**src/rtl/manufacturing_pkg.sv**
```systemverilog
// Shared state encodings and ESTOP fault codes for the manufacturing line controller.
package manufacturing_pkg;

    typedef enum logic [2:0] {
        ST_IDLE     = 3'd0,
        ST_NORMAL   = 3'd1,
        ST_HANDLING = 3'd2,
        ST_RETURN   = 3'd3,
        ST_COOLING  = 3'd4,
        ST_ESTOP    = 3'd5
    } state_t;

    typedef enum logic [2:0] {
        FC_NONE           = 3'd0,
        FC_EMERGENCY      = 3'd1,
        FC_OVERCURRENT    = 3'd2,
        FC_HANDLER_ERROR  = 3'd3,
        FC_HANDLE_TIMEOUT = 3'd4
    } fault_t;

endpackage

```
**src/rtl/prio_onehot.sv**
```systemverilog
// Lowest-index-first one-hot selector; picks which reject station gets serviced.
module prio_onehot #(
    parameter int N = 4
) (
    input  logic [N-1:0] req,
    output logic [N-1:0] grant
);

    // Scan from the top down so the lowest set bit is the last one written.
    always_comb begin
        grant = '0;
        for (int i = N - 1; i >= 0; i--) begin
            if (req[i]) begin
                grant    = '0;
                grant[i] = 1'b1;
            end
        end
    end

endmodule

```
**src/rtl/manufacturing_line_ctrl.sv**
```systemverilog
// Conveyor line supervisor: multi-station reject handling, cooling dwell, sticky fault code
// and edge-qualified restart out of emergency stop.
//
// state    | meaning
// IDLE     | after reset or restart, waiting to start the line
// NORMAL   | conveyor running, watching detectors
// HANDLING | servicing pending reject stations, lowest index first
// RETURN   | all rejects done, waiting for line ready
// COOLING  | fan on, minimum dwell before resuming
// ESTOP    | stopped with latched fault code, wait for restart press
module manufacturing_line_ctrl
    import manufacturing_pkg::*;
#(
    parameter int N_ST       = 4,
    parameter int TMO_W      = 16,
    parameter int HANDLE_TMO = 1000,
    parameter int COOL_MIN   = 500,
    parameter int CNT_W      = 16
) (
    input  logic             clk,
    input  logic             rst,
    input  logic [N_ST-1:0]  metal_detected,
    input  logic [N_ST-1:0]  done,
    input  logic             high_temp,
    input  logic             temp_normal,
    input  logic             overcurrent,
    input  logic             error,
    input  logic             ready,
    input  logic             emergency,
    input  logic             reset_btn,
    output logic             conveyor,
    output logic [N_ST-1:0]  servo,
    output logic             fan,
    output logic             warning_light,
    output logic             buzzer,
    output logic             valve,
    output logic [2:0]       state,
    output logic [2:0]       fault_code,
    output logic [CNT_W-1:0] reject_count
);

    localparam logic [TMO_W-1:0] TMO_LAST = TMO_W'(HANDLE_TMO - 1);
    localparam logic [TMO_W-1:0] COOL_THR = TMO_W'(COOL_MIN);

    state_t            state_q, state_d;
    fault_t            fault_q, fault_d;
    logic [N_ST-1:0]   pending_q, pending_d;
    logic [TMO_W-1:0]  dwell_q, dwell_d;
    logic [CNT_W-1:0]  count_q, count_d;
    logic              rbtn_q;

    logic [N_ST-1:0]   sel;
    logic [N_ST-1:0]   pend_next;
    logic              svc_done;
    logic              estop_go;
    fault_t            estop_code;

    prio_onehot #(.N(N_ST)) u_prio (
        .req   (pending_q),
        .grant (sel)
    );

    assign svc_done  = |(done & sel);
    assign pend_next = (pending_q & ~(svc_done ? sel : '0)) | metal_detected;

    always_ff @(posedge clk or posedge rst) begin
        if (rst) begin
            state_q   <= ST_IDLE;
            fault_q   <= FC_NONE;
            pending_q <= '0;
            dwell_q   <= '0;
            count_q   <= '0;
            rbtn_q    <= 1'b0;
        end else begin
            state_q   <= state_d;
            fault_q   <= fault_d;
            pending_q <= pending_d;
            dwell_q   <= dwell_d;
            count_q   <= count_d;
            rbtn_q    <= reset_btn;
        end
    end

    always_comb begin
        state_d    = state_q;
        fault_d    = fault_q;
        pending_d  = pending_q;
        dwell_d    = dwell_q;
        count_d    = count_q;
        estop_go   = 1'b0;
        estop_code = FC_NONE;

        case (state_q)
            ST_IDLE: begin
                if (emergency) begin
                    estop_go   = 1'b1;
                    estop_code = FC_EMERGENCY;
                end else begin
                    state_d = ST_NORMAL;
                end
            end
            ST_NORMAL: begin
                if (emergency) begin
                    estop_go   = 1'b1;
                    estop_code = FC_EMERGENCY;
                end else if (overcurrent) begin
                    estop_go   = 1'b1;
                    estop_code = FC_OVERCURRENT;
                end else if (|metal_detected) begin
                    pending_d = pending_q | metal_detected;
                    dwell_d   = '0;
                    state_d   = ST_HANDLING;
                end else if (high_temp) begin
                    dwell_d = '0;
                    state_d = ST_COOLING;
                end
            end
            ST_HANDLING: begin
                pending_d = pend_next;
                dwell_d   = svc_done ? '0 : dwell_q + TMO_W'(1);
                // A completed reject is counted even if a fault stops the line that cycle.
                if (svc_done && (count_q != '1)) count_d = count_q + CNT_W'(1);
                if (emergency) begin
                    estop_go   = 1'b1;
                    estop_code = FC_EMERGENCY;
                end else if (overcurrent) begin
                    estop_go   = 1'b1;
                    estop_code = FC_OVERCURRENT;
                end else if (error) begin
                    estop_go   = 1'b1;
                    estop_code = FC_HANDLER_ERROR;
                end else if (!svc_done && (dwell_q >= TMO_LAST)) begin
                    estop_go   = 1'b1;
                    estop_code = FC_HANDLE_TIMEOUT;
                end else if (pend_next == '0) begin
                    state_d = ST_RETURN;
                end
            end
            ST_RETURN: begin
                if (emergency) begin
                    estop_go   = 1'b1;
                    estop_code = FC_EMERGENCY;
                end else if (overcurrent) begin
                    estop_go   = 1'b1;
                    estop_code = FC_OVERCURRENT;
                end else if (high_temp) begin
                    dwell_d = '0;
                    state_d = ST_COOLING;
                end else if (ready) begin
                    state_d = ST_NORMAL;
                end
            end
            ST_COOLING: begin
                if (dwell_q != '1) dwell_d = dwell_q + TMO_W'(1);
                if (emergency) begin
                    estop_go   = 1'b1;
                    estop_code = FC_EMERGENCY;
                end else if (overcurrent) begin
                    estop_go   = 1'b1;
                    estop_code = FC_OVERCURRENT;
                end else if (temp_normal && (dwell_q >= COOL_THR)) begin
                    state_d = ST_NORMAL;
                end
            end
            ST_ESTOP: begin
                if (reset_btn && !rbtn_q && !emergency) begin
                    state_d = ST_IDLE;
                    fault_d = FC_NONE;
                end
            end
            default: begin
                state_d = ST_IDLE;
            end
        endcase

        if (estop_go) begin
            state_d   = ST_ESTOP;
            fault_d   = estop_code;
            pending_d = '0;
            dwell_d   = '0;
        end
    end

    always_comb begin
        conveyor      = 1'b0;
        servo         = '0;
        fan           = 1'b0;
        warning_light = 1'b0;
        buzzer        = 1'b0;
        valve         = 1'b0;
        case (state_q)
            ST_NORMAL: begin
                conveyor = 1'b1;
                valve    = ~high_temp;
            end
            ST_HANDLING: begin
                conveyor = 1'b1;
                servo    = sel;
            end
            ST_RETURN: conveyor = 1'b1;
            ST_COOLING: begin
                fan           = 1'b1;
                warning_light = 1'b1;
                buzzer        = 1'b1;
            end
            ST_ESTOP: begin
                warning_light = 1'b1;
                buzzer        = 1'b1;
            end
            default: ;
        endcase
    end

    assign state        = state_q;
    assign fault_code   = fault_q;
    assign reject_count = count_q;

endmodule

```
**config.mk**
```make
export PLATFORM = ihp-sg13g2
export DESIGN_NAME = manufacturing_line_ctrl
export DESIGN_NICKNAME = d
export VERILOG_FILES = /design/src/rtl/manufacturing_pkg.sv /design/src/rtl/prio_onehot.sv /design/src/rtl/manufacturing_line_ctrl.sv
export SDC_FILE = /design/constraint.sdc
export NUM_CORES = 1
export LEC_CHECK = 0
export ABC_AREA = 1
export BUFFER_PORTS_ARGS = -buffer_cell sg13g2_buf_2
export CORE_AREA = 35 35 140 143
export CTS_BUF_LIST = sg13g2_buf_4 sg13g2_buf_8
export DETAILED_ROUTE_END_ITERATION = 16
export DIE_AREA = 0 0 175 178
export HOLD_SLACK_MARGIN = 0.15
export PLACE_DENSITY = 0.66
export SYNTH_ARGS = -nofsm -noshare
export SYNTH_HDL_FRONTEND = slang
export SYNTH_SLANG_ARGS = --single-unit
```
**constraint.sdc**
```tcl
create_clock -name clk -period 1.99 [get_ports clk]
set_input_delay 0 -clock clk [delete_from_list [all_inputs] [get_ports clk]]
set_output_delay 0 -clock clk [all_outputs]
set_load 0.005 [all_outputs]
```
---- After elaboration in Yosys (flattened, before gate mapping) ----
Index checks and enable logic that the tools add are counted.
word-level totals
  word-level logic and storage cells ...... 128
  bits in registers ....................... 43
  output and inout port bits .............. 31
  input port bits ......................... 17
operators by class
  add/sub/neg operators ................... 2
  $lt $le $gt $ge ......................... 2
  reductions and logical operators ........ 24
  bitwise gates (word level) .............. 6
  equal/unequal tests ..................... 25
  mux-type cells .......................... 63
operators with widths
  kind                     number
  $mux W16                 9
  $mux W3                  26
  $pmux W16 S4             1
  $ne A3 B3 Y1 const B     16
  $mux W4                  10
  $add A16 B1 Y16 const B  2
  $ne A16 B16 Y1 const B   2
  $pmux W3 S6              1
  $ge A16 B10 Y1 const B   1
  $ge A16 B9 Y1 const B    1
  $reduce_and A16 Y1       1
  $mux W1                  12
  $pmux W3 S3              1
  $and A4 B4 Y4            2
  $ne A4 B4 Y1 const B     2
  $or A4 B4 Y4             2
  $pmux W4 S2              1
  $reduce_or A4 Y1         2
  $eq A3 B2 Y1 const B     2
  $eq A3 B3 Y1 const B     2
  $reduce_and A6 Y1        1
  $reduce_or A3 Y1         2
  $logic_and A1 B1 Y1      5
  $reduce_bool A5 Y1       1
  13 further kinds         17

---- Longest topological paths before layout ----
Gate-level depths: netlist of the first run.
  depth after elaboration ................. 18
  mapped depth ............................ 14
  depth with buffers taken out ............ 13

---- By module ----
Synthesis of the first run repeated with hierarchy kept, for this count alone.
unflattened totals
  cells, all modules ...................... 374
  area, all modules ....................... 4911.2 µm²
by module, submodules not included
  module                   area an instance (µm²)  seq. area each (µm²)  cells each  times used
  manufacturing_line_ctrl  4827.8                  2106.5                365         1
  prio_onehot              83.5                    0.0                   9           1

---- Least setup slack after synthesis of the first run ----
OpenSTA, ideal clock, no wires.
  kind .................................... register -> register
  from .................................... register count_q[0], in the netlist reject_count[0]
  to ...................................... register count_q[4], in the netlist reject_count[4]
  slack ................................... 0.376 ns
  arrival ................................. 1.495 ns
  clock period less this slack ............ 1.614 ns
  cell stages (with the launch flop) ...... 13
  path through ............................ dfrbpq_1 > nand2_2 > nor3_2 > nand4_1 > nor3_2 > nand3_1 > nor3_2 > nand3_1 > buf_4 > nand2_2 > buf_8 > nand2_1 > nand2_1
on the way
  cells in the longest elaborated chain, start to end .. 3
  elaborated cells between the ends (all ways) .. 4
RTL lines
  what                                                                     line                           source
  start, declared                                                          manufacturing_line_ctrl.sv:49  logic [CNT_W-1:0] count_q, count_d;
  start signal, assigned                                                   manufacturing_line_ctrl.sv:79  count_q <= count_d;
  parallel branches: the longest is 3 deep, another holds $add A16 B1 Y16  --
Parallel ways; which one is timed is not known.
A chain may end at the register's enable or synchronous reset.

---- Worst setup path after layout of the first run ----
  from .................................... register state_q[1], in the netlist state[1]
  to ...................................... register pending_q[1]
on the way
  cells in the longest elaborated chain, start to end .. 5
  elaborated cells between the ends (all ways) .. 14
RTL lines
  what                                                                 line                           source
  start, declared                                                      manufacturing_line_ctrl.sv:45  state_t state_q, state_d;
  start signal, assigned                                               manufacturing_line_ctrl.sv:75  state_q <= state_d;
  $eq A3 B1 Y1 (tied with other cells)                                 manufacturing_line_ctrl.sv:93  case (state_q)
  $reduce_or A3 Y1 (no source line)                                    --
  $pmux W1 S3                                                          manufacturing_line_ctrl.sv:93
  $ne A3 B3 Y1 (no source line) or $reduce_bool A3 Y1 (tied branches)  --
  $reduce_and A4 Y1 (no source line)                                   --
  end signal, assigned                                                 manufacturing_line_ctrl.sv:77  pending_q <= pending_d;
  end, declared                                                        manufacturing_line_ctrl.sv:47  logic [N_ST-1:0] pending_q, pending_d;
Several ways; a longest one is shown, not always the timed one.

==> impl_metrics.json, run 1 <==
{
  "status": "completed",
  "clk_pin_slew_ns": 0.04,
  "fmax_mhz": 554.5,
  "syn_inst": 368,
  "clock-root-buffer": "buf_4",
  "synth.net_count": 385,
  "synth_cell_types": 27,
  "timing.final.ws_setup_ns": 0.1864,
  "final_cells": 457,
  "drt-metal2-wl_um": 5366,
  "dr.pass1.iters": 4,
  "grt.total_usage_pct": 4.406,
  "min_period_ns": 1.804,
  "required_ns": 2.09,
  "synthToLayoutAreaGrowth_pct": 18.30,
  "insertedDiodeCount": 0,
  "setup_violations": 0,
  "antenna_found_initial": 0,
  "vias": 2562,
  "setup_tns_ns": 0,
  "hold_viol_final": 0,
  "dpl.cell_count": 428,
  "ir_drop_v": 0.007335,
  "rsz0062_at_grt": "false",
  "utilization_pct": 53.82,
  "grt_pass1_wl_um": 16020,
  "synth_warnings": 1,
  "finalPower_mw": 2.515,
  "place_congestion": 0.4906,
  "register_area_mm2": 0.002107,
  "maxCapViolations": 0,
  "row_count": 27,
  "synth-seq-cells": 43,
  "cp_max_fo": 8,
  "hpwl_um": 8064,
  "synth_flop_cell": "dfrbpq_1",
  "p_per_area_mw_per_mm2": 437.6,
  "start_kind": "flip-flop",
  "numCtsBuffers": 9,
  "hold_class": "primary input to flip-flop",
  "final_nets": 471,
  "multiInputGateArea_mm2": 0.002399,
  "placed_area_mm2": 0.005354,
  "via_per_inst": 5.606,
  "worstMarginPinSlew_ns": 0.3401,
  "ctsResizeCount": 0,
  "yosysSeqAreaShare_pct": 43.36,
  "grt_max_degree": 9,
  "drc": 0,
  "start_util_pct": 45.50,
  "drtIter0Drc": 104,
  "cts_tree": "done",
  "dr_wl_metal4_um": 157,
  "syn_avg_cell_area_um2": 13.20,
  "top_level_ports": 48,
  "fin_hold_ws_ns": 0.1663,
  "io_buffer_count": 47,
  "avgRoutedWirePerCell_um": 22.25,
  "ctsLongestPathBuffers": 2,
  "die_x_um": 175,
  "layout-drive-gt1-share_pct": 14.88,
  "clk_latency_ns": 0.22,
  "taps": 0,
  "slew_viol_final": 0,
  "die-height_um": 178,
  "drv_fanout": 0,
  "fin_crit_sh_pct": 90.63,
  "grt-ovfl-total": 0,
  "end_kind": "flip-flop",
  "syn_area_mm2": 0.004859,
  "cts.sinks": 43,
  "synth_top_area_cell": "dfrbpq_1",
  "coreArea_mm2": 0.01068,
  "synthTopCellsByArea": "dfrbpq_1 43%, nand2_1 13%, nand3_1 6.5%, o21ai_1 5.8%, inv_1 4.9%",
  "grt_pass1_vias": 2603,
  "final_common_cell": "nand2_1",
  "htreeDepth": 3,
  "wl_um": 10170,
  "yosysTopAreaCellShare_pct": 43.36,
  "metal3_wirelength_um": 4643,
  "final_cell_area_mm2": 0.005748,
  "pre_cts_slack_ns": 0.1904,
  "dieArea_mm2": 0.03115,
  "crit_arrival_ns": 1.90,
  "final.setup_skew_ns": 0.004109,
  "power.static_leakage_nw": 328.2,
  "fill_cells": 644,
  "crit_type": "flip-flop to flip-flop",
  "ant_nets": 0,
  "final_cell_mix": "88 x nand2_1, 49 x inv_1, 48 x buf_2, 43 x dfrbpq_1, 35 x nand3_1",
  "slew_headroom_pct": 86.44
}
## worst max-delay path: stages (launching register included)
cell	delay, ns
dfrbpq_1	0.25
inv_1	0.08
nor3_1	0.18
inv_1	0.21
buf_1	0.18
a21oi_1	0.21
o21ai_1	0.08
dlygate4sd3_1	0.40
a21oi_1	0.08
## report_power, final
group,switching [mW],internal (mW)
Clock,0.195,0.174
Sequential,0.0659,1.30
Combinational,0.494,0.282
Total,0.756,1.76
## final timing paths
kind	start	slack, ns	cells past startpoint	end
worst max-delay path	state[1]	0.19	8	pending_q[1]
worst min-delay path	temp_normal	0.17	7	state[1]
worst max register to register	state[1]	0.19	8	pending_q[1]
worst min register to register	fault_code[0]	0.29	2	fault_code[0]
max in group asynchronous	rst	0.99	5	pending_q[0]
min in group asynchronous	rst	0.46	3	reject_count[12]
## synthesized netlist by cell type, types with 6 or more instances
library cell / n
nand3_1: 35
nand4_1: 6
nor3_1: 10
a22oi_1: 10
nand2_1: 88
xor2_1: 6
nor2b_1: 9
inv_1: 44
o21ai_1: 31
xnor2_1: 7
dfrbpq_1: 43
a21oi_1: 19
nor2_1: 28
## state kept, by name (all words and copies together) (netlist names)
register      count
dwell_q          16
reject_count     16
pending_q         4
fault_code        3
state             3
rbtn_q            1
## layer usage
| layer | GRT usage (%) | share of wire (%) |
|---|---|---|
| Metal5 | 0 | 0 |
| Metal4 | 0 | 1.5 |
| Metal3 | 7.288 | 46 |
| Metal2 | 10.70 | 53 |
## cell type report
cell class	count	share of cell area, %
inverters	45	4.293
multi-input cells	270	41.73
clock inverters	5	0.4735
repair buffers	85	14.58
clock buffers	9	2.273
flip-flops and latches	43	36.65
## repair_timing
item,4_1_cts,5_1_grt
hold buffers,14,0
setup buffers,0,1
setup endpoints to repair,0,10
endpoints found under the hold margin,13,0
## cells by family (layout without fill, tap and decap cells)
logic type | count (synthesis) | count (layout) | synth area share [%]
simple gates | 194 | 194 | 33.09
compound gates | 63 | 63 | 12.39
buf+inv | 55 | 144 | 7.282
flops | 43 | 43 | 43.36
xor+xnor | 13 | 13 | 3.884
No activity file was read; power rests on OpenSTA's default activity.
==> run 2, diff against run 1 <==
--- a/config.mk
+++ b/config.mk
@@ -12,7 +12,7 @@
 export DETAILED_ROUTE_END_ITERATION = 16
 export DIE_AREA = 0 0 175 178
 export HOLD_SLACK_MARGIN = 0.15
-export PLACE_DENSITY = 0.66
+export PLACE_DENSITY = 0.68
 export SYNTH_ARGS = -nofsm -noshare
 export SYNTH_HDL_FRONTEND = slang
 export SYNTH_SLANG_ARGS = --single-unit
==> constraint.sdc (replaced) <==
create_clock -name clk -period 1.65 [get_ports clk]
set_input_delay 0 -clock clk [delete_from_list [all_inputs] [get_ports clk]]
set_output_delay 0 -clock clk [all_outputs]
set_load 0.005 [all_outputs]
==> impl_metrics.json, run 2 (synthesis gave the netlist of run 1 again) <==
{
  "status": "completed",
  "row_count": 27,
  "clk_latency_ns": 0.24,
  "use_metal4_pct": 0.05663,
  "drc": 0,
  "dpl.cell_count": 445,
  "cts_tree": "done",
  "crit_type": "flip-flop to flip-flop",
  "final_cell_mix": "87 x nand2_1, 52 x buf_2, 49 x inv_1, 47 x buf_1, 39 x dfrbpq_1",
  "utilization_pct": 56.51,
  "numCtsBuffers": 9,
  "grt.total_usage_pct": 4.714,
  "slew_headroom_pct": 89.98,
  "final_nets": 501,
  "ant_nets": 0,
  "pwr-share-clk_pct": 14.3,
  "use_metal3_pct": 8.138,
  "hold_class": "primary input to flip-flop",
  "p_seq_share_pct": 52.6,
  "via_per_inst": 5.737,
  "htreeDepth": 3,
  "fmax_mhz": 607.5,
  "final.setup_skew_ns": 0.009542,
  "slew_viol_final": 0,
  "fin_hold_ws_ns": 0.1562,
  "ctsLongestPathBuffers": 2,
  "busiest_layer": "Metal2",
  "final_cells": 487,
  "wl_um": 11160,
  "dr.pass1.iters": 4,
  "io_buffer_count": 47,
  "rsz0062_at_grt": "true",
  "intPower_mw": 2.174,
  "taps": 0,
  "grt_pass1_wl_um": 16880,
  "combPwrFrac_pct": 33.0,
  "start_util_pct": 45.50,
  "dieArea_mm2": 0.03115,
  "clk_pin_slew_ns": 0.05,
  "setup_violations": 0,
  "die_x_um": 175,
  "ir_drop_v": 0.006250,
  "hold_viol_final": 0,
  "insertedDiodeCount": 0,
  "place_congestion": 0.4842,
  "min_period_ns": 1.646,
  "fin_crit_sh_pct": 99.76,
  "path_cells": "nand3_1 > buf_1 > buf_1 > buf_1 > buf_1 > buf_1 > buf_1 > buf_1 > buf_1 > buf_1 > buf_1 > nor2_1 > nor2_1 > nor2_1 > a22oi_1 > o21ai_1",
  "crit_arrival_ns": 1.75,
  "maxCapViolations": 0,
  "grt-ovfl-total": 0,
  "setup_tns_ns": 0,
  "avgRoutedWirePerCell_um": 22.92,
  "top_level_ports": 48,
  "cp_common_cell": "buf_1",
  "swShare_pct": 30.79,
  "drv_fanout": 0,
  "antenna_found_initial": 0,
  "grt_max_degree": 9,
  "synthToLayoutAreaGrowth_pct": 24.20,
  "cpPeakStageDelay_ns": 0.22,
  "hpwl_um": 8498,
  "switching_power_uw": 967.0,
  "layout-drive-gt1-share_pct": 16.63,
  "drtIter0Drc": 129,
  "start_kind": "flip-flop",
  "final_common_cell": "nand2_1",
  "clock-root-buffer": "buf_4",
  "power.static_leakage_nw": 315.3,
  "critPathSlowestCell": "dfrbpq_2",
  "vias": 2794,
  "cts.sinks": 43,
  "required_ns": 1.75,
  "worstMarginPinSlew_ns": 0.2512,
  "finalPower_mw": 3.141,
  "grt_pass1_vias": 2728,
  "die-height_um": 178,
  "p_per_area_mw_per_mm2": 520.5,
  "coreArea_mm2": 0.01068,
  "metal2_usage_pct": 10.96,
  "cp_max_fo": 6,
  "end_kind": "flip-flop"
}
run 2: changes by cell type in the layout (fill, tap and decap cells not counted), moves of 2 or more:
cell	change
nor3_1	-3
buf_1	+25
buf_8	+2
nor3_2	+3
dfrbpq_1	-4
dfrbpq_2	+4
buf_2	+4
run 2: worst max-delay path, delay by kind of cell, from the launching register on:
kind / cells / cell delay, ns
AOI/OAI and AO/OA: 2 / 0.16
buffers and inverters: 10 / 0.70
DFF: 1 / 0.22
and+or+nand+nor: 4 / 0.42
run 2: area by class of cell:
cell class,count,area [um^2]
Sequential cell,43,2114
Fill cell,631,4645
Multi-Input combinational cell,270,2424
Clock buffer,9,130.6
Timing Repair Buffer,115,1089
Inverter,45,250.4
Clock inverter,5,27.22
run 2: through the flow:
stage,instance area [um^2],worst slack [ns]
global placement,5509,0.1237
CTS,5895,0.04412
detailed placement,5509,0.07246
global route,6035,-0.1269
finish,6035,0.003929
floorplan,4859,0.03609
run 2: path summary, 6_finish.rpt:
kind | startpoint | to | slack [ns] | depth (start not counted)
max | dwell_q[0] | dwell_q[4] | 0.004 | 16
min | done[3] | fault_code[2] | 0.16 | 5
max reg2reg | dwell_q[0] | dwell_q[4] | 0.004 | 16
min reg2reg | fault_code[0] | fault_code[0] | 0.29 | 2
max in group asynchronous | rst | reject_count[9] | 0.78 | 5
min in group asynchronous | rst | reject_count[0] | 0.42 | 3
run 2: power by group through the flow:
stage,registers [mW],logic [mW],clock network (mW)
after floorplan,1.65,0.569,0
after global placement,1.66,0.974,0
after detailed placement,1.66,0.988,0
after CTS,1.64,1.02,0.465
after global routing,1.66,1.16,0.511
final,1.65,1.04,0.450
run 2: what timing repair did:
action / 4_1_cts / 5_1_grt
setup buffers: 0 / 14
setup endpoints to repair: 0 / 27
endpoints found under the hold margin: 10 / 0
resized for setup: 0 / 10
hold buffers: 14 / 0
run 2: metal layers:
| metal | up-vias | routed length, um |
|---|---|---|
| Metal4 | 0 | 341 |
| Metal5 | - | 0 |
| Metal1 | 1481 | - |
| Metal2 | 1240 | 5710 |
| Metal3 | 73 | 5112 |
